This design was run with modified .lib files in place of the original ASAP7 PDK's. Gate delays, capacitances and power were changed (see the excerpt below), so these are not the results of the original ASAP7. The PDK's .lef, .gds and wire RC files are unchanged.

`config.mk`:
```
export PLATFORM = asap7
export DESIGN_NAME = fetch_unit
export DESIGN_NICKNAME = d
export VERILOG_FILES = /design/src/rtl/fetch_unit_pkg.sv /design/src/rtl/fetch_unit_ret_stack.sv /design/src/rtl/fetch_unit.sv
export SDC_FILE = /design/constraint.sdc
export NUM_CORES = 1
export LEC_CHECK = 0
export BUFFER_PORTS_ARGS = -buffer_cell BUFx2_ASAP7_75t_R
export CAP_MARGIN = 10
export CORE_MARGIN = 0.75
export CORE_UTILIZATION = 50
export CORNER = TC
export CTS_CLUSTER_DIAMETER = 5
export CTS_CLUSTER_SIZE = 16
export DETAILED_ROUTE_END_ITERATION = 10
export MAX_ROUTING_LAYER = M5
export PLACE_DENSITY = 0.74
export SYNTH_ARGS = -nofsm -noshare
export SYNTH_HDL_FRONTEND = slang
export SYNTH_SLANG_ARGS = --single-unit
export TC_NLDM_LIB_FILES = /design/modified/asap7sc7p5t_AO_RVT_TT_nldm_211120.lib /design/modified/asap7sc7p5t_INVBUF_RVT_TT_nldm_220122.lib /design/modified/asap7sc7p5t_OA_RVT_TT_nldm_211120.lib /design/modified/asap7sc7p5t_SIMPLE_RVT_TT_nldm_211120.lib /design/modified/asap7sc7p5t_SEQ_RVT_TT_nldm_220123.lib
```
`constraint.sdc`:
```
# times in ps, capacitances in fF
create_clock -name clk -period 380 [get_ports clk]
set_clock_uncertainty 15 [all_clocks]
set_input_delay 57 -clock clk [delete_from_list [all_inputs] [get_ports clk]]
set_output_delay 57 -clock clk [all_outputs]
set_load 2 [all_outputs]
```
`src/rtl/fetch_unit_pkg.sv`:
```
// Shared types for the fetch sequencer: FSM state and next-PC source select.
package fetch_pkg;

   typedef enum logic [0:0] {
      RUN,
      HALT
   } fetch_state_t;

   typedef enum logic [2:0] {
      NPC_HOLD,
      NPC_RET,
      NPC_CALL,
      NPC_ABS,
      NPC_REL,
      NPC_INC
   } npc_sel_t;

endpackage

```
`src/rtl/fetch_unit_ret_stack.sv`:
```
// Hardware return-address LIFO; the owner never pushes and pops on the same edge.
module ret_stack
   import fetch_pkg::*;
#(
   parameter int unsigned D  = 10,
   parameter int unsigned SD = 4
) (
   input  logic         clk,
   input  logic         reset,
   input  logic         push,
   input  logic         pop,
   input  logic [D-1:0] din,
   output logic [D-1:0] top,
   output logic         full,
   output logic         empty
);

   localparam int unsigned PW = $clog2(SD + 1);

   logic [PW-1:0] ptr;
   logic [D-1:0]  mem [SD];

   assign full  = (ptr == PW'(SD));
   assign empty = (ptr == '0);

   // ptr counts occupied entries, so the top lives at ptr-1
   always_comb begin
      top = '0;
      for (int unsigned i = 0; i < SD; i++) begin
         if (ptr == PW'(i + 1)) top = mem[i];
      end
   end

   always_ff @(posedge clk) begin
      if (reset) begin
         ptr <= '0;
         for (int unsigned i = 0; i < SD; i++) mem[i] <= '0;
      end else if (push && !full) begin
         for (int unsigned i = 0; i < SD; i++) begin
            if (ptr == PW'(i)) mem[i] <= din;
         end
         ptr <= ptr + PW'(1);
      end else if (pop && !empty) begin
         ptr <= ptr - PW'(1);
      end
   end

endmodule

```
`src/rtl/fetch_unit.sv`:
```
// Program counter / fetch sequencer with stall, branches, call/return stack and sticky halt.
module fetch_unit
   import fetch_pkg::*;
#(
   parameter int unsigned D     = 10,
   parameter int unsigned IW    = 9,
   parameter int unsigned SD    = 4,
   parameter int unsigned START = 0
) (
   input  logic          clk,
   input  logic          reset,
   input  logic          stall,
   input  logic          branch_en,
   input  logic          branch_abs,
   input  logic [D-1:0]  target,
   input  logic          call_en,
   input  logic          ret_en,
   input  logic [IW-1:0] mach_code,
   output logic [D-1:0]  prog_ctr,
   output logic          done,
   output logic          stack_err
);

   fetch_state_t state, state_nxt;
   npc_sel_t     sel;
   logic [D-1:0] pc_inc, pc_nxt, stk_top;
   logic         halt_word, stk_full, stk_empty, push, pop, err_set;

   assign halt_word = &mach_code;
   assign pc_inc    = prog_ctr + D'(1);
   assign done      = (state == HALT);

   always_comb begin
      state_nxt = state;
      sel       = NPC_INC;
      if (state == HALT || halt_word || stall) begin
         sel = NPC_HOLD;
         if (state == RUN && halt_word && !stall) state_nxt = HALT;
      end else if (ret_en)    sel = NPC_RET;
      else if (call_en)       sel = NPC_CALL;
      else if (branch_en)     sel = branch_abs ? NPC_ABS : NPC_REL;
   end

   always_comb begin
      pc_nxt = pc_inc;
      unique case (sel)
         NPC_HOLD: pc_nxt = prog_ctr;
         NPC_RET:  pc_nxt = stk_empty ? pc_inc : stk_top;
         NPC_CALL: pc_nxt = target;
         NPC_ABS:  pc_nxt = target;
         NPC_REL:  pc_nxt = prog_ctr + target;
         NPC_INC:  pc_nxt = pc_inc;
         default:  pc_nxt = pc_inc;
      endcase
   end

   // a call on a full stack still jumps; only the push is lost
   assign push    = (sel == NPC_CALL) && !stk_full;
   assign pop     = (sel == NPC_RET) && !stk_empty;
   assign err_set = ((sel == NPC_CALL) && stk_full) || ((sel == NPC_RET) && stk_empty);

   always_ff @(posedge clk) begin
      if (reset) begin
         state     <= RUN;
         prog_ctr  <= D'(START);
         stack_err <= 1'b0;
      end else begin
         state    <= state_nxt;
         prog_ctr <= pc_nxt;
         if (err_set) stack_err <= 1'b1;
      end
   end

   ret_stack #(
      .D  (D),
      .SD (SD)
   ) u_ret_stack (
      .clk   (clk),
      .reset (reset),
      .push  (push),
      .pop   (pop),
      .din   (pc_inc),
      .top   (stk_top),
      .full  (stk_full),
      .empty (stk_empty)
   );

endmodule
```
`asap7_excerpts/config.mk`:
```
# Some lines of asap7/config.mk
# The design's config.mk overrides what is set with ?=.
export DONT_USE_CELLS          = *x1p*_ASAP7* *xp*_ASAP7*
export DONT_USE_CELLS          += SDF* ICG*
export MIN_ROUTING_LAYER       ?= M2
export MIN_CLK_ROUTING_LAYER   ?= M4
export MAX_ROUTING_LAYER       ?= M7
```
`asap7_excerpts/tech.lef`:
```
# Some lines of asap7/lef/asap7_tech_1x_201209.lef
LAYER M1
  TYPE ROUTING ;
  DIRECTION VERTICAL ;
  PITCH 0.036 ;
  WIDTH 0.018 ;
END M1
LAYER M2
  TYPE ROUTING ;
  DIRECTION HORIZONTAL ;
  WIDTH 0.018 ;
  PITCH 0.045 0.036 ;
END M2
LAYER M3
  TYPE ROUTING ;
  DIRECTION VERTICAL ;
  PITCH 0.036 ;
  WIDTH 0.018 ;
END M3
LAYER M4
  TYPE ROUTING ;
  DIRECTION HORIZONTAL ;
  PITCH 0.048 ;
  WIDTH 0.024 ;
END M4
LAYER M5
  TYPE ROUTING ;
  DIRECTION VERTICAL ;
  PITCH 0.048 ;
  WIDTH 0.024 ;
END M5
LAYER M6
  TYPE ROUTING ;
  DIRECTION HORIZONTAL ;
  PITCH 0.064 ;
  WIDTH 0.032 ;
END M6
LAYER M7
  TYPE ROUTING ;
  DIRECTION VERTICAL ;
  PITCH 0.064 ;
  WIDTH 0.032 ;
  TYPE ROUTING ;
  DIRECTION VERTICAL ;
END M7
# Some lines of asap7/lef/asap7sc7p5t_28_R_1x_220121a.lef
SITE asap7sc7p5t
  CLASS CORE ;
  SIZE 0.054 BY 0.270 ;
END asap7sc7p5t
```
`asap7_excerpts/setRC.tcl`:
```
# Some lines of asap7/setRC.tcl
# kohm/um and fF/um, for estimates until the routed wires are extracted.
set_layer_rc -layer M2 -resistance 4.62311E-02 -capacitance 1.84542E-01
set_layer_rc -layer M3 -resistance 3.63251E-02 -capacitance 1.53955E-01
set_layer_rc -layer M4 -resistance 2.03083E-02 -capacitance 1.89434E-01
set_layer_rc -layer M5 -resistance 1.93005E-02 -capacitance 1.71593E-01
set_layer_rc -layer M6 -resistance 1.18619E-02 -capacitance 1.76146E-01
set_layer_rc -layer M7 -resistance 1.25311E-02 -capacitance 1.47030E-01
set_wire_rc -signal -resistance 3.23151E-02 -capacitance 1.73323E-01
set_wire_rc -clock -resistance 5.13971E-02 -capacitance 1.44549E-01
```
`asap7_excerpts/modified/cells.lib`:
```
/* Modified .lib (not the original ASAP7 values) */
/* Excerpt of the modified library that the flow read. Cells: for some kinds of gate, the type with
   the most instances after synthesis of the first run. Some cells of the worst setup path after
   layout of the first run are included. Delay tables are given for some arcs of that path, cut to
   the rows and columns near its slews and loads. Of an arc's conditions, only those that set its
   delay on the path are kept. Further tables are examples, with their first few index points only.
   All files have the units and conditions of the first. Everything else is left out. */
/* /design/modified/asap7sc7p5t_AO_RVT_TT_nldm_211120.lib (modified) */
library (asap7sc7p5t_AO_RVT_TT_nldm_211120) {
  delay_model : table_lookup;
  capacitive_load_unit (1,ff);
  leakage_power_unit : "1pW";
  time_unit : "1ps";
  voltage_unit : "1V";
  nom_voltage : 0.7;
  lu_table_template (delay_template_7x7_x1) {
    variable_1 : input_net_transition;
    variable_2 : total_output_net_capacitance;
  }
  cell (AO21x1_ASAP7_75t_R) {
    area : 0.08748;
    leakage_power () {
      value : 116.48;
    }
    pin (Y) {
      direction : output;
      function : "(A1 * A2) + (B)";
    }
    pin (A1) {
      direction : input;
      capacitance : 0.606067;
    }
    pin (A2) {
      direction : input;
      capacitance : 0.621322;
    }
    pin (B) {
      direction : input;
      capacitance : 0.622103;
    }
  }
  cell (AO222x2_ASAP7_75t_R) {
    area : 0.17496;
    pin (Y) {
      direction : output;
      function : "(A1 * A2) + (B1 * B2) + (C1 * C2)";
      timing () {
        related_pin : "B1";
        timing_sense : positive_unate;
        timing_type : combinational;
        when : "(A1 * !A2 * B2 * C1 * !C2)";
        cell_fall (delay_template_7x7_x1) {
          index_1 ("20, 40");
          index_2 ("1.44, 2.88");
          values ( \
            "63.3981, 69.5671", \
            "70.3266, 76.5165" \
          );
        }
      }
    }
    pin (A1) {
      direction : input;
      capacitance : 0.597275;
    }
    pin (A2) {
      direction : input;
      capacitance : 0.560986;
    }
    pin (B1) {
      direction : input;
      capacitance : 0.593394;
    }
    pin (B2) {
      direction : input;
      capacitance : 0.54396;
    }
    pin (C1) {
      direction : input;
      capacitance : 0.642167;
    }
    pin (C2) {
      direction : input;
      capacitance : 0.594908;
    }
  }
}
/* /design/modified/asap7sc7p5t_INVBUF_RVT_TT_nldm_220122.lib (modified) */
library (asap7sc7p5t_INVBUF_RVT_TT_nldm_211120) {
  lu_table_template (delay_template_7x7_x1) {
    variable_1 : input_net_transition;
    variable_2 : total_output_net_capacitance;
  }
  cell (BUFx2_ASAP7_75t_R) {
    area : 0.0729;
    leakage_power () {
      value : 100.955;
    }
    pin (Y) {
      direction : output;
      function : "A";
      timing () {
        related_pin : "A";
        timing_sense : positive_unate;
        timing_type : combinational;
        cell_rise (delay_template_7x7_x1) {
          index_1 ("5, 10");
          index_2 ("1.44, 2.88, 5.76");
          values ( \
            "15.0824, 18.0353, 23.3565", \
            "16.6656, 19.5565, 24.9752" \
          );
        }
      }
    }
    pin (A) {
      direction : input;
      capacitance : 0.528936;
    }
  }
  cell (INVx1_ASAP7_75t_R) {
    area : 0.04374;
    leakage_power () {
      value : 47.5777;
    }
    pin (Y) {
      direction : output;
      function : "!A";
      timing () {
        related_pin : "A";
        timing_sense : negative_unate;
        timing_type : combinational;
        cell_rise (delay_template_7x7_x1) {
          index_1 ("5, 10");
          index_2 ("0.72, 1.44, 2.88");
          values ( \
            "5.52572, 7.873, 12.4604", \
            "6.95949, 9.29272, 13.8503" \
          );
        }
      }
    }
    pin (A) {
      direction : input;
      capacitance : 0.663323;
    }
  }
}
/* /design/modified/asap7sc7p5t_OA_RVT_TT_nldm_211120.lib (modified) */
library (asap7sc7p5t_OA_RVT_TT_nldm_211120) {
  lu_table_template (delay_template_7x7_x1) {
    variable_1 : input_net_transition;
    variable_2 : total_output_net_capacitance;
  }
  power_lut_template (power_template_7x7_x1) {
    variable_1 : input_transition_time;
    variable_2 : total_output_net_capacitance;
  }
  cell (OA211x2_ASAP7_75t_R) {
    area : 0.11664;
    pin (Y) {
      direction : output;
      function : "(A1 * B * C) + (A2 * B * C)";
      timing () {
        related_pin : "B";
        timing_sense : positive_unate;
        timing_type : combinational;
        when : "(A1 * A2 * C)";
        cell_fall (delay_template_7x7_x1) {
          index_1 ("10, 20, 40");
          index_2 ("1.44, 2.88");
          values ( \
            "28.7316, 31.8849", \
            "31.3059, 34.444", \
            "37.2277, 40.3243" \
          );
        }
      }
    }
    pin (A1) {
      direction : input;
      capacitance : 0.512497;
    }
    pin (A2) {
      direction : input;
      capacitance : 0.542753;
    }
    pin (B) {
      direction : input;
      capacitance : 0.413503;
    }
    pin (C) {
      direction : input;
      capacitance : 0.424677;
    }
  }
  cell (OA21x2_ASAP7_75t_R) {
    area : 0.10206;
    leakage_power () {
      value : 92.4674;
    }
    pin (Y) {
      direction : output;
      function : "(A1 * B) + (A2 * B)";
      internal_power () {
        related_pin : "B";
        when : "(!A1 * A2)";
        rise_power (power_template_7x7_x1) {
          index_1 ("5, 10");
          index_2 ("1.44, 2.88");
          values ( \
            "0.125291, 0.131346", \
            "0.12262, 0.128492" \
          );
        }
      }
    }
    pin (A1) {
      direction : input;
      capacitance : 0.582418;
    }
    pin (A2) {
      direction : input;
      capacitance : 0.614136;
    }
    pin (B) {
      direction : input;
      capacitance : 0.601287;
    }
  }
}
/* /design/modified/asap7sc7p5t_SIMPLE_RVT_TT_nldm_211120.lib (modified) */
library (asap7sc7p5t_SIMPLE_RVT_TT_nldm_211120) {
  lu_table_template (delay_template_7x7_x1) {
    variable_1 : input_net_transition;
    variable_2 : total_output_net_capacitance;
  }
  power_lut_template (power_template_7x7_x1) {
    variable_1 : input_transition_time;
    variable_2 : total_output_net_capacitance;
  }
  cell (AND2x2_ASAP7_75t_R) {
    area : 0.08748;
    leakage_power () {
      value : 122.825;
    }
    pin (Y) {
      direction : output;
      function : "(A * B)";
      timing () {
        related_pin : "A";
        timing_sense : positive_unate;
        timing_type : combinational;
        cell_rise (delay_template_7x7_x1) {
          index_1 ("5, 10");
          index_2 ("1.44, 2.88");
          values ( \
            "24.7232, 29.2821", \
            "26.2643, 30.8095" \
          );
        }
      }
    }
    pin (A) {
      direction : input;
      capacitance : 0.507492;
    }
    pin (B) {
      direction : input;
      capacitance : 0.552638;
    }
  }
  cell (MAJx2_ASAP7_75t_R) {
    area : 0.13122;
    leakage_power () {
      value : 100.287;
    }
    pin (Y) {
      direction : output;
      function : "(A * B) + (A * C) + (B * C)";
      timing () {
        related_pin : "A";
        timing_sense : positive_unate;
        timing_type : combinational;
        cell_rise (delay_template_7x7_x1) {
          index_1 ("5, 10");
          index_2 ("1.44, 2.88");
          values ( \
            "22.0246, 25.9328", \
            "23.5238, 27.4242" \
          );
        }
      }
    }
    pin (A) {
      direction : input;
      capacitance : 0.573713;
    }
    pin (B) {
      direction : input;
      capacitance : 1.0826;
    }
    pin (C) {
      direction : input;
      capacitance : 0.92065;
    }
  }
  cell (NAND2x1_ASAP7_75t_R) {
    area : 0.08748;
    leakage_power () {
      value : 73.9008;
    }
    pin (Y) {
      direction : output;
      function : "(!A) + (!B)";
      timing () {
        related_pin : "A";
        timing_sense : negative_unate;
        timing_type : combinational;
        cell_rise (delay_template_7x7_x1) {
          index_1 ("5, 10");
          index_2 ("0.72, 1.44, 2.88");
          values ( \
            "11.5186, 14.8088, 21.2263", \
            "13.4227, 16.8209, 23.217" \
          );
        }
      }
    }
    pin (A) {
      direction : input;
      capacitance : 1.04959;
    }
    pin (B) {
      direction : input;
      capacitance : 1.04975;
    }
  }
  cell (NOR2x1_ASAP7_75t_R) {
    area : 0.08748;
    leakage_power () {
      value : 83.7041;
    }
    pin (Y) {
      direction : output;
      function : "(!A * !B)";
      timing () {
        related_pin : "A";
        timing_sense : negative_unate;
        timing_type : combinational;
        cell_rise (delay_template_7x7_x1) {
          index_1 ("5, 10");
          index_2 ("0.72, 1.44");
          values ( \
            "11.2054, 14.5927", \
            "13.0207, 16.4348" \
          );
        }
      }
    }
    pin (A) {
      direction : input;
      capacitance : 1.14155;
    }
    pin (B) {
      direction : input;
      capacitance : 1.15959;
    }
  }
  cell (OR2x2_ASAP7_75t_R) {
    area : 0.08748;
    pin (Y) {
      direction : output;
      function : "(A) + (B)";
      timing () {
        related_pin : "B";
        timing_sense : positive_unate;
        timing_type : combinational;
        cell_fall (delay_template_7x7_x1) {
          index_1 ("20, 40");
          index_2 ("1.44, 2.88");
          values ( \
            "36.0646, 40.5849", \
            "43.9113, 48.4993" \
          );
        }
      }
    }
    pin (A) {
      direction : input;
      capacitance : 0.542187;
    }
    pin (B) {
      direction : input;
      capacitance : 0.557217;
    }
  }
  cell (OR3x1_ASAP7_75t_R) {
    area : 0.08748;
    leakage_power () {
      value : 71.1263;
    }
    pin (Y) {
      direction : output;
      function : "(A) + (B) + (C)";
      timing () {
        related_pin : "B";
        timing_sense : positive_unate;
        timing_type : combinational;
        cell_fall (delay_template_7x7_x1) {
          index_1 ("20, 40, 80");
          index_2 ("0.72, 1.44, 2.88");
          values ( \
            "40.8753, 45.6102, 53.4436", \
            "46.7892, 51.5819, 59.4796", \
            "55.6923, 60.7295, 68.9048" \
          );
        }
      }
    }
    pin (A) {
      direction : input;
      capacitance : 0.632915;
    }
    pin (B) {
      direction : input;
      capacitance : 0.591776;
    }
    pin (C) {
      direction : input;
      capacitance : 0.592082;
    }
  }
  cell (OR4x1_ASAP7_75t_R) {
    area : 0.10206;
    pin (Y) {
      direction : output;
      function : "(A) + (B) + (C) + (D)";
      timing () {
        related_pin : "B";
        timing_sense : positive_unate;
        timing_type : combinational;
        cell_fall (delay_template_7x7_x1) {
          index_1 ("10, 20, 40");
          index_2 ("1.44, 2.88, 5.76");
          values ( \
            "52.0529, 60.7584, 75.3269", \
            "54.9175, 63.6222, 78.2019", \
            "61.0251, 69.7831, 84.3467" \
          );
        }
      }
    }
    pin (A) {
      direction : input;
      capacitance : 0.637907;
    }
    pin (B) {
      direction : input;
      capacitance : 0.590485;
    }
    pin (C) {
      direction : input;
      capacitance : 0.586121;
    }
    pin (D) {
      direction : input;
      capacitance : 0.606938;
    }
  }
  cell (XNOR2x1_ASAP7_75t_R) {
    area : 0.17496;
    pin (Y) {
      direction : output;
      function : "(A * B) + (!A * !B)";
      timing () {
        related_pin : "B";
        timing_sense : positive_unate;
        timing_type : combinational;
        when : "A";
        cell_fall (delay_template_7x7_x1) {
          index_1 ("10, 20, 40");
          index_2 ("1.44, 2.88");
          values ( \
            "19.0052, 22.9289", \
            "22.1061, 26.0193", \
            "27.2493, 31.2428" \
          );
        }
      }
    }
    pin (A) {
      direction : input;
      capacitance : 1.7323;
    }
    pin (B) {
      direction : input;
      capacitance : 1.72864;
    }
  }
  cell (XNOR2x2_ASAP7_75t_R) {
    area : 0.16038;
    leakage_power () {
      value : 231.806;
    }
    pin (Y) {
      direction : output;
      function : "(A * B) + (!A * !B)";
      internal_power () {
        related_pin : "B";
        when : "!A";
        rise_power (power_template_7x7_x1) {
          index_1 ("5, 10");
          index_2 ("1.44, 2.88, 5.76");
          values ( \
            "0.563145, 0.572158, 0.581016", \
            "0.558592, 0.567232, 0.575765" \
          );
        }
      }
    }
    pin (A) {
      direction : input;
      capacitance : 1.10883;
    }
    pin (B) {
      direction : input;
      capacitance : 1.072;
    }
  }
}
/* /design/modified/asap7sc7p5t_SEQ_RVT_TT_nldm_220123.lib (modified) */
library (asap7sc7p5t_SEQ_RVT_TT_nldm_220123) {
  lu_table_template (delay_template_7x7) {
    variable_1 : input_net_transition;
    variable_2 : total_output_net_capacitance;
  }
  power_lut_template (passive_power_template_7x1) {
    variable_1 : input_transition_time;
  }
  cell (DFFHQNx1_ASAP7_75t_R) {
    area : 0.2916;
    leakage_power () {
      value : 133.247;
    }
    pin (QN) {
      direction : output;
      function : "IQN";
      timing () {
        related_pin : "CLK";
        timing_sense : non_unate;
        timing_type : rising_edge;
        cell_fall (delay_template_7x7) {
          index_1 ("40, 80");
          index_2 ("0.72, 1.44, 2.88");
          values ( \
            "44.8354, 49.0151, 55.6657", \
            "51.0018, 55.2043, 61.8586" \
          );
        }
      }
    }
    pin (CLK) {
      direction : input;
      capacitance : 0.550694;
      internal_power () {
        when : "(!D * !QN)";
        fall_power (passive_power_template_7x1) {
          index_1 ("5, 10");
          values ( \
            "0.602529, 0.598925" \
          );
        }
      }
    }
    pin (D) {
      direction : input;
      capacitance : 0.648234;
    }
    ff (IQN,IQNN) {
      clocked_on : "CLK";
      next_state : "!D";
    }
  }
}
```
(results with the modified .lib)
## Yosys cells after proc, flatten, opt, wreduce, memory -nomap -nowiden

Memory sizes are Yosys's and may differ from the RTL's.
Index checks and enable logic that the tools add are counted.

| word-level totals | value |
|---|---|
| register bits after elaboration | 15 |
| bits in writable memories | 40 |
| input port bits | 26 |
| output and inout bits | 12 |
| word-level logic and storage cells | 77 |
| memories | 1 |

Memory list:

| name | words | width | rd ports | clocked after memory_dff | write ports | RTL line | text |
|---|---|---|---|---|---|---|---|
| u_ret_stack.mem | 4 | 10 | 4 | 0 | 4 | fetch_unit_ret_stack.sv:21 | `logic [D-1:0] mem [SD];` |

| operators by class | value |
|---|---|
| add/sub/neg operators | 4 |
| equal/unequal tests | 8 |
| multiplexer cells | 35 |
| bitwise logic cells | 5 |
| reduce and logical (&&, ||, !) cells | 20 |

Operators by type and width:

| cell | count |
|---|---|
| $mux W10 | 9 |
| $pmux W10 S4 | 1 |
| $mux W3 | 7 |
| $mux W1 | 18 |
| $eq A3 B2 Y1 const B | 4 |
| $add A10 B1 Y10 const B | 1 |
| $add A10 B10 Y10 | 1 |
| $reduce_and A9 Y1 | 1 |
| $logic_and A1 B1 Y1 | 8 |
| $eq A3 B1 Y1 const B | 2 |
| $eq A3 B3 Y1 const B | 2 |
| $logic_not A3 Y1 | 2 |
| $or A1 B1 Y1 | 4 |
| $add A3 B1 Y3 const B | 1 |
| $logic_not A1 Y1 | 3 |
| $logic_or A1 B1 Y1 | 3 |
| $sub A3 B1 Y3 const B | 1 |
| $reduce_and A2 Y1 | 1 |
| $reduce_bool A2 Y1 | 1 |
| $reduce_or A2 Y1 | 1 |
| $not A1 Y1 | 1 |

## Logic depth before layout (Yosys ltp)

Gate-level depths: netlist of the first run.

| logic depth | value |
|---|---|
| depth after elaboration | 12 |
| depth in mapped cells | 11 |
| gate-level depth less buffers | 10 |

## Modules after synthesis

From an unflattened synthesis of the first run, not the netlist that was laid out.

| unflattened totals | value |
|---|---|
| cells, all modules | 408 |
| area total of the unflattened synthesis | 53.611 um^2 |

Modules (own cells, without submodules):

| module | times used | cells each | area each (um^2) | seq. area each (um^2) |
|---|---|---|---|---|
| ret_stack | 1 | 214 | 31.070 | 12.539 |
| fetch_unit | 1 | 194 | 22.541 | 3.499 |

## Worst setup path before layout of the first run

OpenSTA, ideal clock, no wires.

| timing | value |
|---|---|
| path kind | reg2reg |
| start point | register prog_ctr[1] |
| end point | register prog_ctr[7] |
| library setup time | 4.9 ps |
| arrival | 366.7 ps |
| required time | 360.1 ps |
| slack | -6.6 ps |
| stages on the path, launching flop included | 8 |
| path buffers | 0 |
| clock period less this slack | 386.6 ps |
| cells stage by stage | DFFHQNx1 OR4x1 OR3x1 OR2x2 XNOR2x1 AO222x2 AO221x1 OA211x2 |

| between the ends | value |
|---|---|
| longest elaborated chain between the ends | 3 |
| elaborated cells on any way between the ends | 4 |
| classes of those cells | add/sub: 2; mux: 2 |

Ends and longest elaborated chain:

| element | RTL line | text |
|---|---|---|
| start: declaration | fetch_unit.sv:19 | `output logic [D-1:0] prog_ctr,` |
| start signal: assignment | fetch_unit.sv:65 | `prog_ctr <= D'(START);` |
| start signal: assignment | fetch_unit.sv:69 | `prog_ctr <= pc_nxt;` |
| $add A10 B1 Y10 | fetch_unit.sv:30 | `assign pc_inc = prog_ctr + D'(1);` |
| $mux W10 | fetch_unit.sv:48 | `NPC_RET: pc_nxt = stk_empty ? pc_inc : stk_top;` |
| $pmux W10 S4 * | fetch_unit.sv:46 | `unique case (sel)` |

Every way passes the cells marked *; elsewhere a longest branch is shown, timed or not.
A chain may end at the register's enable or synchronous reset.

## Worst setup path after layout of the first run

| timing | value |
|---|---|
| start point | register prog_ctr[0] |
| end point | register prog_ctr[7] |

Same word-level chain as after synthesis.

## Use of the excerpt's cells after synthesis of the first run

Cells by type:

| cell | count | area (um^2) |
|---|---|---|
| DFFHQNx1 | 55 | 16.038 |
| OA21x2 | 52 | 5.307 |
| AO21x1 | 29 | 2.537 |
| INVx1 | 29 | 1.268 |
| BUFx2 | 28 | 2.041 |
| OR3x1 | 27 | 2.362 |
| AND2x2 | 20 | 1.750 |
| XNOR2x2 | 17 | 2.726 |
| OA211x2 | 10 | 1.166 |
| NAND2x1 | 9 | 0.787 |
| OR2x2 | 9 | 0.787 |
| OR4x1 | 6 | 0.612 |
| NOR2x1 | 5 | 0.437 |
| AO222x2 | 4 | 0.700 |
| MAJx2 | 4 | 0.525 |
| XNOR2x1 | 1 | 0.175 |
| types not in the excerpt (16) | 97 | 12.451 |
| total | 402 | 51.672 |

## Cell delays on the worst setup path of the routed design of the first run

Loads are pin plus wire capacitance. Wire resistance can move a delay away from a plain table lookup.

| start of the path | value |
|---|---|
| path kind | reg2reg |
| clock arrival at the launching flip-flop | 54.6 ps |

Arcs:

| cell | arc | edges | wire delay to the input (ps) | input transition (ps) | fanout | output load (fF) | cell delay (ps) | arrival at the output (ps) |
|---|---|---|---|---|---|---|---|---|
| DFFHQNx1 | CLK->QN | rise->fall | 0.0 | 47.6 | 2 | 1.96 | 52.5 | 107.1 |
| OR4x1 | B->Y | fall->fall | 0.0 | 23.4 | 3 | 2.70 | 63.3 | 170.5 |
| OR3x1 | B->Y | fall->fall | 0.5 | 37.5 | 2 | 1.28 | 49.7 | 220.7 |
| OR2x2 | B->Y | fall->fall | 0.0 | 21.5 | 1 | 1.85 | 37.9 | 258.6 |
| XNOR2x1 | B->Y | fall->fall | 0.2 | 17.2 | 3 | 2.51 | 24.0 | 282.8 |
| AO222x2 | B1->Y | fall->fall | 0.4 | 22.3 | 1 | 1.11 | 62.8 | 345.9 |
| AO221x1 | B1->Y | fall->fall | 0.2 | 20.2 | 1 | 0.49 | 41.9 | 388.0 |
| OA211x2 | B->Y | fall->fall | 0.0 | 14.9 | 1 | 0.74 | 28.4 | 416.5 |

| at the end point | value |
|---|---|
| arrival | 416.5 ps |
| required time | 421.4 ps |
| slack | 4.9 ps |

(results with the modified .lib)
==> results_dict.tcl, run 1 <==
set metrics [dict create \
    fmax_mhz 2670 \
    crit_buf_inv 0 \
    path_cells "OR4x1 -> OR3x1 -> OR2x2 -> XNOR2x1 -> AO222x2 -> AO221x1 -> OA211x2" \
    wirelength_um 1070 \
    outcome "finished, final reports clean" \
    h-tree-depth 2 \
    cts_tree "built" \
    critical_path_required_ps 421 \
    fin_crit_ps 375 \
    drt_iter0_markers 126 \
    antenna_cells 0 \
    critPathMaxFanout 3 \
    avgSynthCellArea_um2 0.129 \
    synth-seq-area-share 0.310 \
    yosysTopAreaCell "DFFHQNx1" \
    fin_util 0.584 \
    clkTransAtPathRegs_ps 48 \
    final_net_count 489 \
    drc 0 \
    fin_area_um2 59.2 \
    numCtsBuffers 5 \
    row_count 37 \
    layout-drive-gt1-share 0.461 \
    wl_per_cell_um 2.00 \
    die_area_um2 136 \
    final_cells 536 \
    cts_setup_buffers 0 \
    hold_viol_final 0 \
    synth_cell_types 32 \
    crit_path_start_kind "flip-flop" \
    relSlewSlack 0.689 \
    cap_violations 0 \
    p_comb_frac 0.275 \
    worst_setup_path_end_kind "flip-flop" \
    grt_max_degree 29 \
    yosys_register_bits 55 \
    ctsHoldBuffers 0 \
    final_cell_mix "DFFHQNx1, OA21x2, OAI21x1, BUFx2, BUFx3" \
    cp.arrival_ps 417 \
    setup_ws_ps 4.86 \
    power_uw 370 \
    power_frac_seq 0.520 \
    io_pins 38 \
    hp-start "u_ret_stack.mem[0][21]" \
    synth_top_area_share 0.310 \
    syn_to_final_growth_pct 14.6 \
    insertion_delay_ps 55 \
    cts_buffer_depth 2 \
    grtUsageTotal 0.129 \
    vias 4008 \
    rsz0062_at_grt "true" \
    clkSinkCount 55 \
    p_leak_nw 39.8 \
    yosysWarnings 1 \
    dp_cells 524 \
    hold_depth 2 \
    start_util 0.509 \
    powerDensity_nw_per_um2 6240 \
    firstDrtPassIters 4 \
    internal_power_uw 251 \
    switchingPower_uw 118 \
    nFillCells 511 \
    ant_nets 0 \
    hold_end "u_ret_stack.mem[0][21]" \
    critPathKind "reg2reg" \
    cts_root_buf "BUFx2" \
    gp_congestion 0.652 \
    reg2reg_depth 7 \
    swShare 0.321 \
    min_path_type "reg2reg" \
    yosys-top-cells-area "DFFHQNx1, OAI21x1, OA21x2" \
    finalCritPeriodShare 0.987 \
    post-place-ws_ps -5.68 \
    p_clk_frac 0.205 \
    grt_pass1_wl_um 1750 \
    vdd_drop_max_v 0.00305 \
    final_common_cell "DFFHQNx1" \
    finalSetupViolations 0 \
    core_area_um2 101 \
    rr_startpoint "prog_ctr[0]" \
    die_w_um 11.7 \
    syn_area_um2 51.7 \
    post_cts_resized 0 \
    cp_top_family "simple AND/OR/NAND/NOR gates" \
    dpl.hpwl_um 825 \
    via_per_inst 7.48 \
    worst_pin_slew_ps 99.6 \
    synth_fp_nets 429 \
    port_buffers 37 \
    placed_area_um2 58.2 \
    die_h_um 11.7 \
    rrSetupSlack_ps 5 \
    reg2reg_to "prog_ctr[7]" \
    cp_slowest_cell "OR4x1" \
    max_stage_delay_ps 63 \
    syn_inst 402 \
    grt_pass1_vias 3736 \
    maxSlewViolCount 0 \
    overflow 0 \
]
[Yosys cell counts, drive strengths merged]
cell type  count
AND5           1
AOI221         1
AOI211         2
AO222          4
BUF           28
AOI21          1
FA             1
NAND2          9
XNOR2         18
AO22           3
AND2          20
MAJ            4
AO32           3
AND4           5
OR2            9
OAI21         46
OA211         10
OAI22          4
OR4            6
NOR2           5
OR3           27
INV           29
AND3           6
AO211          2
AO21          29
OA21          52
DFFHQN        55
OR5            1
AO221         14
XOR2           6
AOI22          1
[cell families (layout without fill, tap and decap cells)]
| kind of cell | count (synthesis) | after routing | share of synthesized area |
|---|---|---|---|
| compound gates | 172 | 172 | 0.382 |
| simple gates | 89 | 89 | 0.155 |
| buf+inv | 57 | 117 | 0.0641 |
| flops | 55 | 55 | 0.310 |
| xor+xnor | 24 | 24 | 0.0748 |
| fa+ha+maj | 5 | 5 | 0.0141 |
[worst max path at each step]
stage | end | slack [ps] | cells past startpoint | startpoint
2_1_floorplan | prog_ctr[7] | -5 | 7 | prog_ctr[2]
3_3_place_gp | u_ret_stack.mem[0][25] | -0.1 | 10 | mach_code[3]
3_5_place_dp | u_ret_stack.mem[0][12] | -6 | 10 | mach_code[3]
4_1_cts | prog_ctr[7] | 5 | 7 | prog_ctr[3]
5_1_grt | prog_ctr[7] | -3 | 7 | prog_ctr[0]
6_report | prog_ctr[7] | 5 | 7 | prog_ctr[0]
[through the flow]
step,hold WS [ps],setup TNS (ps)
finish,35.2,0
global route,36.1,-3.32
CTS,35.3,0
detailed placement,37.5,-73.1
global placement,36.9,-0.130
floorplan,35.8,-5.36
[worst register-to-register path: cells and delay by family, from the launching register on]
family	cells	stage delay, ps
AND/OR/NAND/NOR	3	151
XOR/XNOR	1	24
flip-flops	1	53
AO/OA/AOI/OAI	3	134
[routing by layer]
metal	vias up	wire length, um	share of wire	track usage
M3	239	524	0.49	0.197
M7	-	0	0	-
M6	0	0	0	-
M5	0	29	0.027	0.0233
M2	2155	419	0.39	0.243
M4	42	101	0.094	0.0186
M1	1572	-	-	-
[area by class of cell]
cell class	instances	area, um2	share of cell area
sequential	55	16.0	0.271
inverter	29	1.28	0.0217
clock inverter	1	0.0729	0.00123
multi-input combinational	290	32.3	0.546
timing repair buffer	81	6.84	0.115
tap	74	2.16	0.0364
clock buffer	6	0.510	0.00862
[registers in the layout, indices dropped and copies added, names as in the netlist]
register,count
u_ret_stack.ptr,3
prog_ctr,10
done,1
u_ret_stack.mem,40
stack_err,1
[power by group through the flow]
stage	registers, mW	clock network [mW]	logic (mW)
after floorplan	0.200	0	0.0778
after global placement	0.200	0	0.0989
after detailed placement	0.200	0	0.0996
after CTS	0.192	0.0759	0.0999
after global routing	0.193	0.0812	0.106
final	0.192	0.0759	0.102
Note: power is estimated with default switching activity, not from simulation.
==> run 2: changes to the inputs <==
--- a/config.mk
+++ b/config.mk
@@ -15,6 +15,7 @@
 export DETAILED_ROUTE_END_ITERATION = 10
 export MAX_ROUTING_LAYER = M5
 export PLACE_DENSITY = 0.74
+export RECOVER_POWER = 50
 export SYNTH_ARGS = -nofsm -noshare
 export SYNTH_HDL_FRONTEND = slang
 export SYNTH_SLANG_ARGS = --single-unit
(results with the modified .lib)
==> results_dict.tcl, run 2 (synthesized netlist as in run 1, its figures left out) <==
set metrics [dict create \
    outcome "finished, final reports clean" \
    cts_setup_buffers 0 \
    grtUsageTotal 0.129 \
    post-place-ws_ps -5.68 \
    critPathKind "reg2reg" \
    p_leak_nw 39.3 \
    firstDrtPassIters 3 \
    crit_path_start_kind "flip-flop" \
    post_cts_resized 0 \
    max_stage_delay_ps 63 \
    numCtsBuffers 5 \
    hold_viol_final 0 \
    setup_ws_ps 4.60 \
    path_cells "OR4x1 -> OR3x1 -> OR2x2 -> XNOR2x1 -> AO222x2 -> AO221x1 -> OA211x2" \
    vias 4019 \
    cp_slowest_cell "AO222x2" \
    clkTransAtPathRegs_ps 48 \
    row_count 37 \
    ctsHoldBuffers 0 \
    powerDensity_nw_per_um2 6260 \
    port_buffers 37 \
    h-tree-depth 2 \
    hold_depth 2 \
    fmax_mhz 2660 \
    die_area_um2 136 \
    syn_to_final_growth_pct 14.2 \
    cts_root_buf "BUFx2" \
    wirelength_um 1080 \
    overflow 0 \
    antenna_cells 0 \
    drc 0 \
    worst_pin_slew_ps 102 \
    insertion_delay_ps 55 \
    min_path_type "reg2reg" \
    worst_setup_path_end_kind "flip-flop" \
    hold-worst-slack_ps 35.3 \
    gp_congestion 0.652 \
    start_util 0.509 \
    die_w_um 11.7 \
    reg2reg_depth 7 \
    top_regs "u_ret_stack.mem: 40 flops, prog_ctr: 10 flops, u_ret_stack.ptr: 3 flops" \
    io_pins 38 \
    rrSetupSlack_ps 5 \
    top_register "u_ret_stack.mem" \
    core_area_um2 101 \
    rsz0062_at_grt "true" \
    fin_crit_ps 375 \
    cap_violations 0 \
    grt_pass1_vias 3736 \
    grt_max_degree 29 \
    cts_tree "built" \
    final_common_cell "DFFHQNx1" \
    critPathMaxFanout 3 \
    finalCritPeriodShare 0.988 \
    final_net_count 489 \
    critical_path_required_ps 422 \
    ant_nets 0 \
    grt_pass1_wl_um 1750 \
    die_h_um 11.7 \
    nFillCells 516 \
    dpl.hpwl_um 825 \
    finalSetupViolations 0 \
    clkSinkCount 55 \
    drt_iter0_markers 126 \
    fin_util 0.582 \
    largest_reg_flops 40 \
    wl_per_cell_um 2.02 \
    vdd_drop_max_v 0.00305 \
    maxSlewViolCount 0 \
    cp.arrival_ps 417 \
    relSlewSlack 0.682 \
    final_cell_mix "DFFHQNx1, OA21x2, BUFx2, OAI21x1, BUFx3" \
    layout-drive-gt1-share 0.461 \
    cts_buffer_depth 2 \
    via_per_inst 7.50 \
]
-- run 2: cell types whose count changed in the layout (fill, tap and decap cells not counted) --
cell / change
BUFx2: +9
BUFx3: -8
BUFx6f: -1
-- run 2: cell type report --
class / instances / area (um2) / share of cell area
Clock buffer: 6 / 0.510 / 0.00864
Clock inverter: 1 / 0.0729 / 0.00123
Inverter: 29 / 1.28 / 0.0217
Multi-Input combinational cell: 290 / 32.3 / 0.548
Sequential cell: 55 / 16.0 / 0.272
Tap cell: 74 / 2.16 / 0.0366
Timing Repair Buffer: 81 / 6.65 / 0.113
-- run 2: worst paths after layout --
path	startpoint	to
worst max-delay path	prog_ctr[0]	prog_ctr[7]
worst min-delay path	u_ret_stack.mem[0][23]	u_ret_stack.mem[0][23]
worst max register to register	prog_ctr[0]	prog_ctr[7]
worst min register to register	u_ret_stack.mem[0][23]	u_ret_stack.mem[0][23]
-- run 2: per-layer routing --
metal	vias to the layer above	global-route usage	wire, um
M1	1571	-	-
M3	221	0.197	521
M2	2189	0.243	444
M4	38	0.0186	84
M6	0	-	0
M7	-	-	0
M5	0	0.0233	31
-- run 2: metrics by stage --
step	setup TNS (ps)	area, um2	std cells	power [mW]
2_1_floorplan	-5.36	51.7	402	0.277
3_3_place_gp	-0.130	58.2	524	0.299
3_5_place_dp	-73.1	58.2	524	0.300
4_1_cts	0	58.8	531	0.368
5_1_grt	-3.32	59.0	536	0.379
6_report	0	59.0	536	0.369
-- run 2: worst max-delay path, delay by kind of cell (launching register included) --
| family | cells | cell delay (ps) |
|---|---|---|
| AND/OR/NAND/NOR | 3 | 150 |
| AO/OA/AOI/OAI | 3 | 134 |
| flip-flops | 1 | 52 |
| XOR/XNOR | 1 | 24 |
-- run 2: power breakdown --
part           leakage [nW]  internal (mW)  switching (mW)
registers              7.05          0.187         0.00552
logic                  31.8         0.0478          0.0534
clock network         0.475         0.0164          0.0598
==> run 3: changes to the inputs <==
--- a/config.mk
+++ b/config.mk
@@ -13,10 +13,13 @@
 export CTS_CLUSTER_DIAMETER = 5
 export CTS_CLUSTER_SIZE = 16
 export DETAILED_ROUTE_END_ITERATION = 10
+export HOLD_SLACK_MARGIN = 2.0
 export MAX_ROUTING_LAYER = M5
-export PLACE_DENSITY = 0.74
+export PLACE_DENSITY = 0.73
 export RECOVER_POWER = 50
 export SYNTH_ARGS = -nofsm -noshare
 export SYNTH_HDL_FRONTEND = slang
+export SYNTH_HIERARCHICAL = 1
+export SYNTH_MINIMUM_KEEP_SIZE = 0
 export SYNTH_SLANG_ARGS = --single-unit
 export TC_NLDM_LIB_FILES = /design/modified/asap7sc7p5t_AO_RVT_TT_nldm_211120.lib /design/modified/asap7sc7p5t_INVBUF_RVT_TT_nldm_220122.lib /design/modified/asap7sc7p5t_OA_RVT_TT_nldm_211120.lib /design/modified/asap7sc7p5t_SIMPLE_RVT_TT_nldm_211120.lib /design/modified/asap7sc7p5t_SEQ_RVT_TT_nldm_220123.lib
==> constraint.sdc (replaced) <==
# times in ps, capacitances in fF
create_clock -name clk -period 340 [get_ports clk]
set_clock_uncertainty 15 [all_clocks]
set_input_delay 51 -clock clk [delete_from_list [all_inputs] [get_ports clk]]
set_output_delay 51 -clock clk [all_outputs]
set_load 2 [all_outputs]
(results with the modified .lib)
==> results_dict.tcl, run 3 <==
set metrics [dict create \
    worst_pin_slew_ps 130 \
    vias 3867 \
    avgSynthCellArea_um2 0.131 \
    via_per_inst 7.12 \
    path_cells "INVx2 -> AND2x4 -> FAx1 -> INVx1 -> MAJx2 -> AO221x1 -> AND2x2 -> OA211x2 -> OA21x2 -> OR3x1" \
    grtUsageTotal 0.120 \
    final_common_cell "DFFHQNx1" \
    max_stage_delay_ps 59 \
    die_area_um2 141 \
    firstDrtPassIters 4 \
    yosys-top-cells-area "DFFHQNx1, OA21x2, OAI21x1" \
    grt_pass1_vias 3663 \
    yosysTopAreaCell "DFFHQNx1" \
    vdd_drop_max_v 0.00301 \
    wirelength_um 1020 \
    port_buffers 37 \
    dp_cells 528 \
    insertion_delay_ps 56 \
    cp.arrival_ps 383 \
    final_net_count 493 \
    fin_setup_tns_ps -1.42 \
    outcome "finished, violations left" \
    largest_reg_flops 40 \
    clkSinkCount 55 \
    gp_congestion 0.624 \
    synth_cell_types 42 \
    critPathMaxFanout 3 \
    syn_area_um2 53.6 \
    synth_ff_type "DFFHQNx1" \
    critPathLaunch "prog_ctr[0]" \
    drc 0 \
    numCtsBuffers 5 \
    post-place-ws_ps -49.3 \
    fin_util 0.579 \
    antenna_cells 0 \
    rsz0062_at_grt "true" \
    h-tree-depth 2 \
    ant_nets 0 \
    placed_area_um2 59.9 \
    synth-seq-area-share 0.299 \
    hp-start "reset" \
    cts_tree "built" \
    overflow 0 \
    final_cells 543 \
    crit_path_start_kind "flip-flop" \
    powerDensity_nw_per_um2 6660 \
    synth_fp_nets 435 \
    cp_top_family "compound AO/OA/AOI/OAI gates" \
    fin_crit_ps 341 \
    cts_buffer_depth 2 \
    start_util 0.507 \
    yosysWarnings 33 \
    finalCritPeriodShare 1.00 \
    cp_slowest_cell "DFFHQNx1" \
    syn_inst 408 \
    critPathKind "reg2reg" \
    violations "setup timing" \
    dpl.hpwl_um 777 \
    nFillCells 582 \
    final_cell_mix "DFFHQNx1, OA21x2, BUFx2, BUFx3, OAI21x1" \
    relSlewSlack 0.593 \
    row_count 38 \
    finalSetupViolations 1 \
    syn_to_final_growth_pct 14.3 \
    multi_input_area_um2 33.2 \
    critical_path_required_ps 381 \
    grt_max_degree 31 \
    min_path_type "in2reg" \
    hold-worst-slack_ps 11.4 \
    worst_setup_path_end_kind "flip-flop" \
    seqCellArea_um2 16.0 \
    fmax_mhz 2930 \
    clkTransAtPathRegs_ps 53 \
    wl_per_cell_um 1.88 \
    synth_top_area_share 0.299 \
    hold_viol_final 0 \
    die_w_um 11.9 \
    crit_buf_inv 2 \
    core_area_um2 106 \
    p_leak_nw 42.1 \
    layout-drive-gt1-share 0.497 \
    power_uw 408 \
    yosys_register_bits 55 \
    cts_root_buf "BUFx2" \
    synthArstFlopShare 0 \
    fin_area_um2 61.3 \
    top_register "u_ret_stack/mem" \
    grt_pass1_wl_um 1690 \
    setup_ws_ps -1.42 \
    cap_violations 0 \
    top_regs "u_ret_stack/mem: 40 flops, prog_ctr: 10 flops, u_ret_stack/ptr: 3 flops" \
    maxSlewViolCount 0 \
    rr_startpoint "prog_ctr[0]" \
    drt_iter0_markers 85 \
    die_h_um 11.9 \
    io_pins 38 \
    synth.top_cells.by_count "DFFHQNx1, OA21x2, INVx1, OAI21x1, AO21x1" \
    synth.most_common_cell "DFFHQNx1" \
]
## run 3: path summary, 6_finish.rpt
kind	end	cells past startpoint	slack (ps)
worst max-delay path	prog_ctr[8]	10	-1
worst min-delay path	u_ret_stack/ptr[2]	3	11
worst max register to register	prog_ctr[8]	10	-1
worst min register to register	u_ret_stack/mem[1][7]	2	35
## run 3: logic make-up after synthesis
family / after synthesis / share of synthesized area
compound gates: 171 / 0.373
xor+xnor: 19 / 0.0571
fa+ha+maj: 5 / 0.0136
buf+inv: 71 / 0.0887
flops: 55 / 0.299
simple gates: 87 / 0.168
## run 3: per-layer routing
layer / global-route usage / wire length, um
M4: 0.0177 / 57
M5: 0.0133 / 15
M7: - / 0
M2: 0.224 / 433
M6: - / 0
M3: 0.189 / 513
## run 3: tightest hold or removal path, cell delays in order
cell	delay (ps)
BUFx2	19
INVx3	8
AND4x1	19
## run 3: power by group
part,switching [mW],internal (mW),leakage [nW]
Clock,0.0744,0.0174,0.585
Sequential,0.00559,0.207,7.05
Combinational,0.0560,0.0472,34.5
## run 3: final cells by class
class	instances	share of cell area
inverters	33	0.0259
flip-flops and latches	55	0.262
clock buffers	5	0.00595
clock inverters	3	0.00476
multi-input cells	282	0.542
well taps	76	0.0362
repair buffers	89	0.123
## run 3: repair_timing
action,in CTS,in global routing
endpoints found under the hold margin,1,0
hold buffers,1,0
setup buffers,2,4
resized for setup,2,2
endpoints found under the setup margin,4,12
pin swaps,5,14
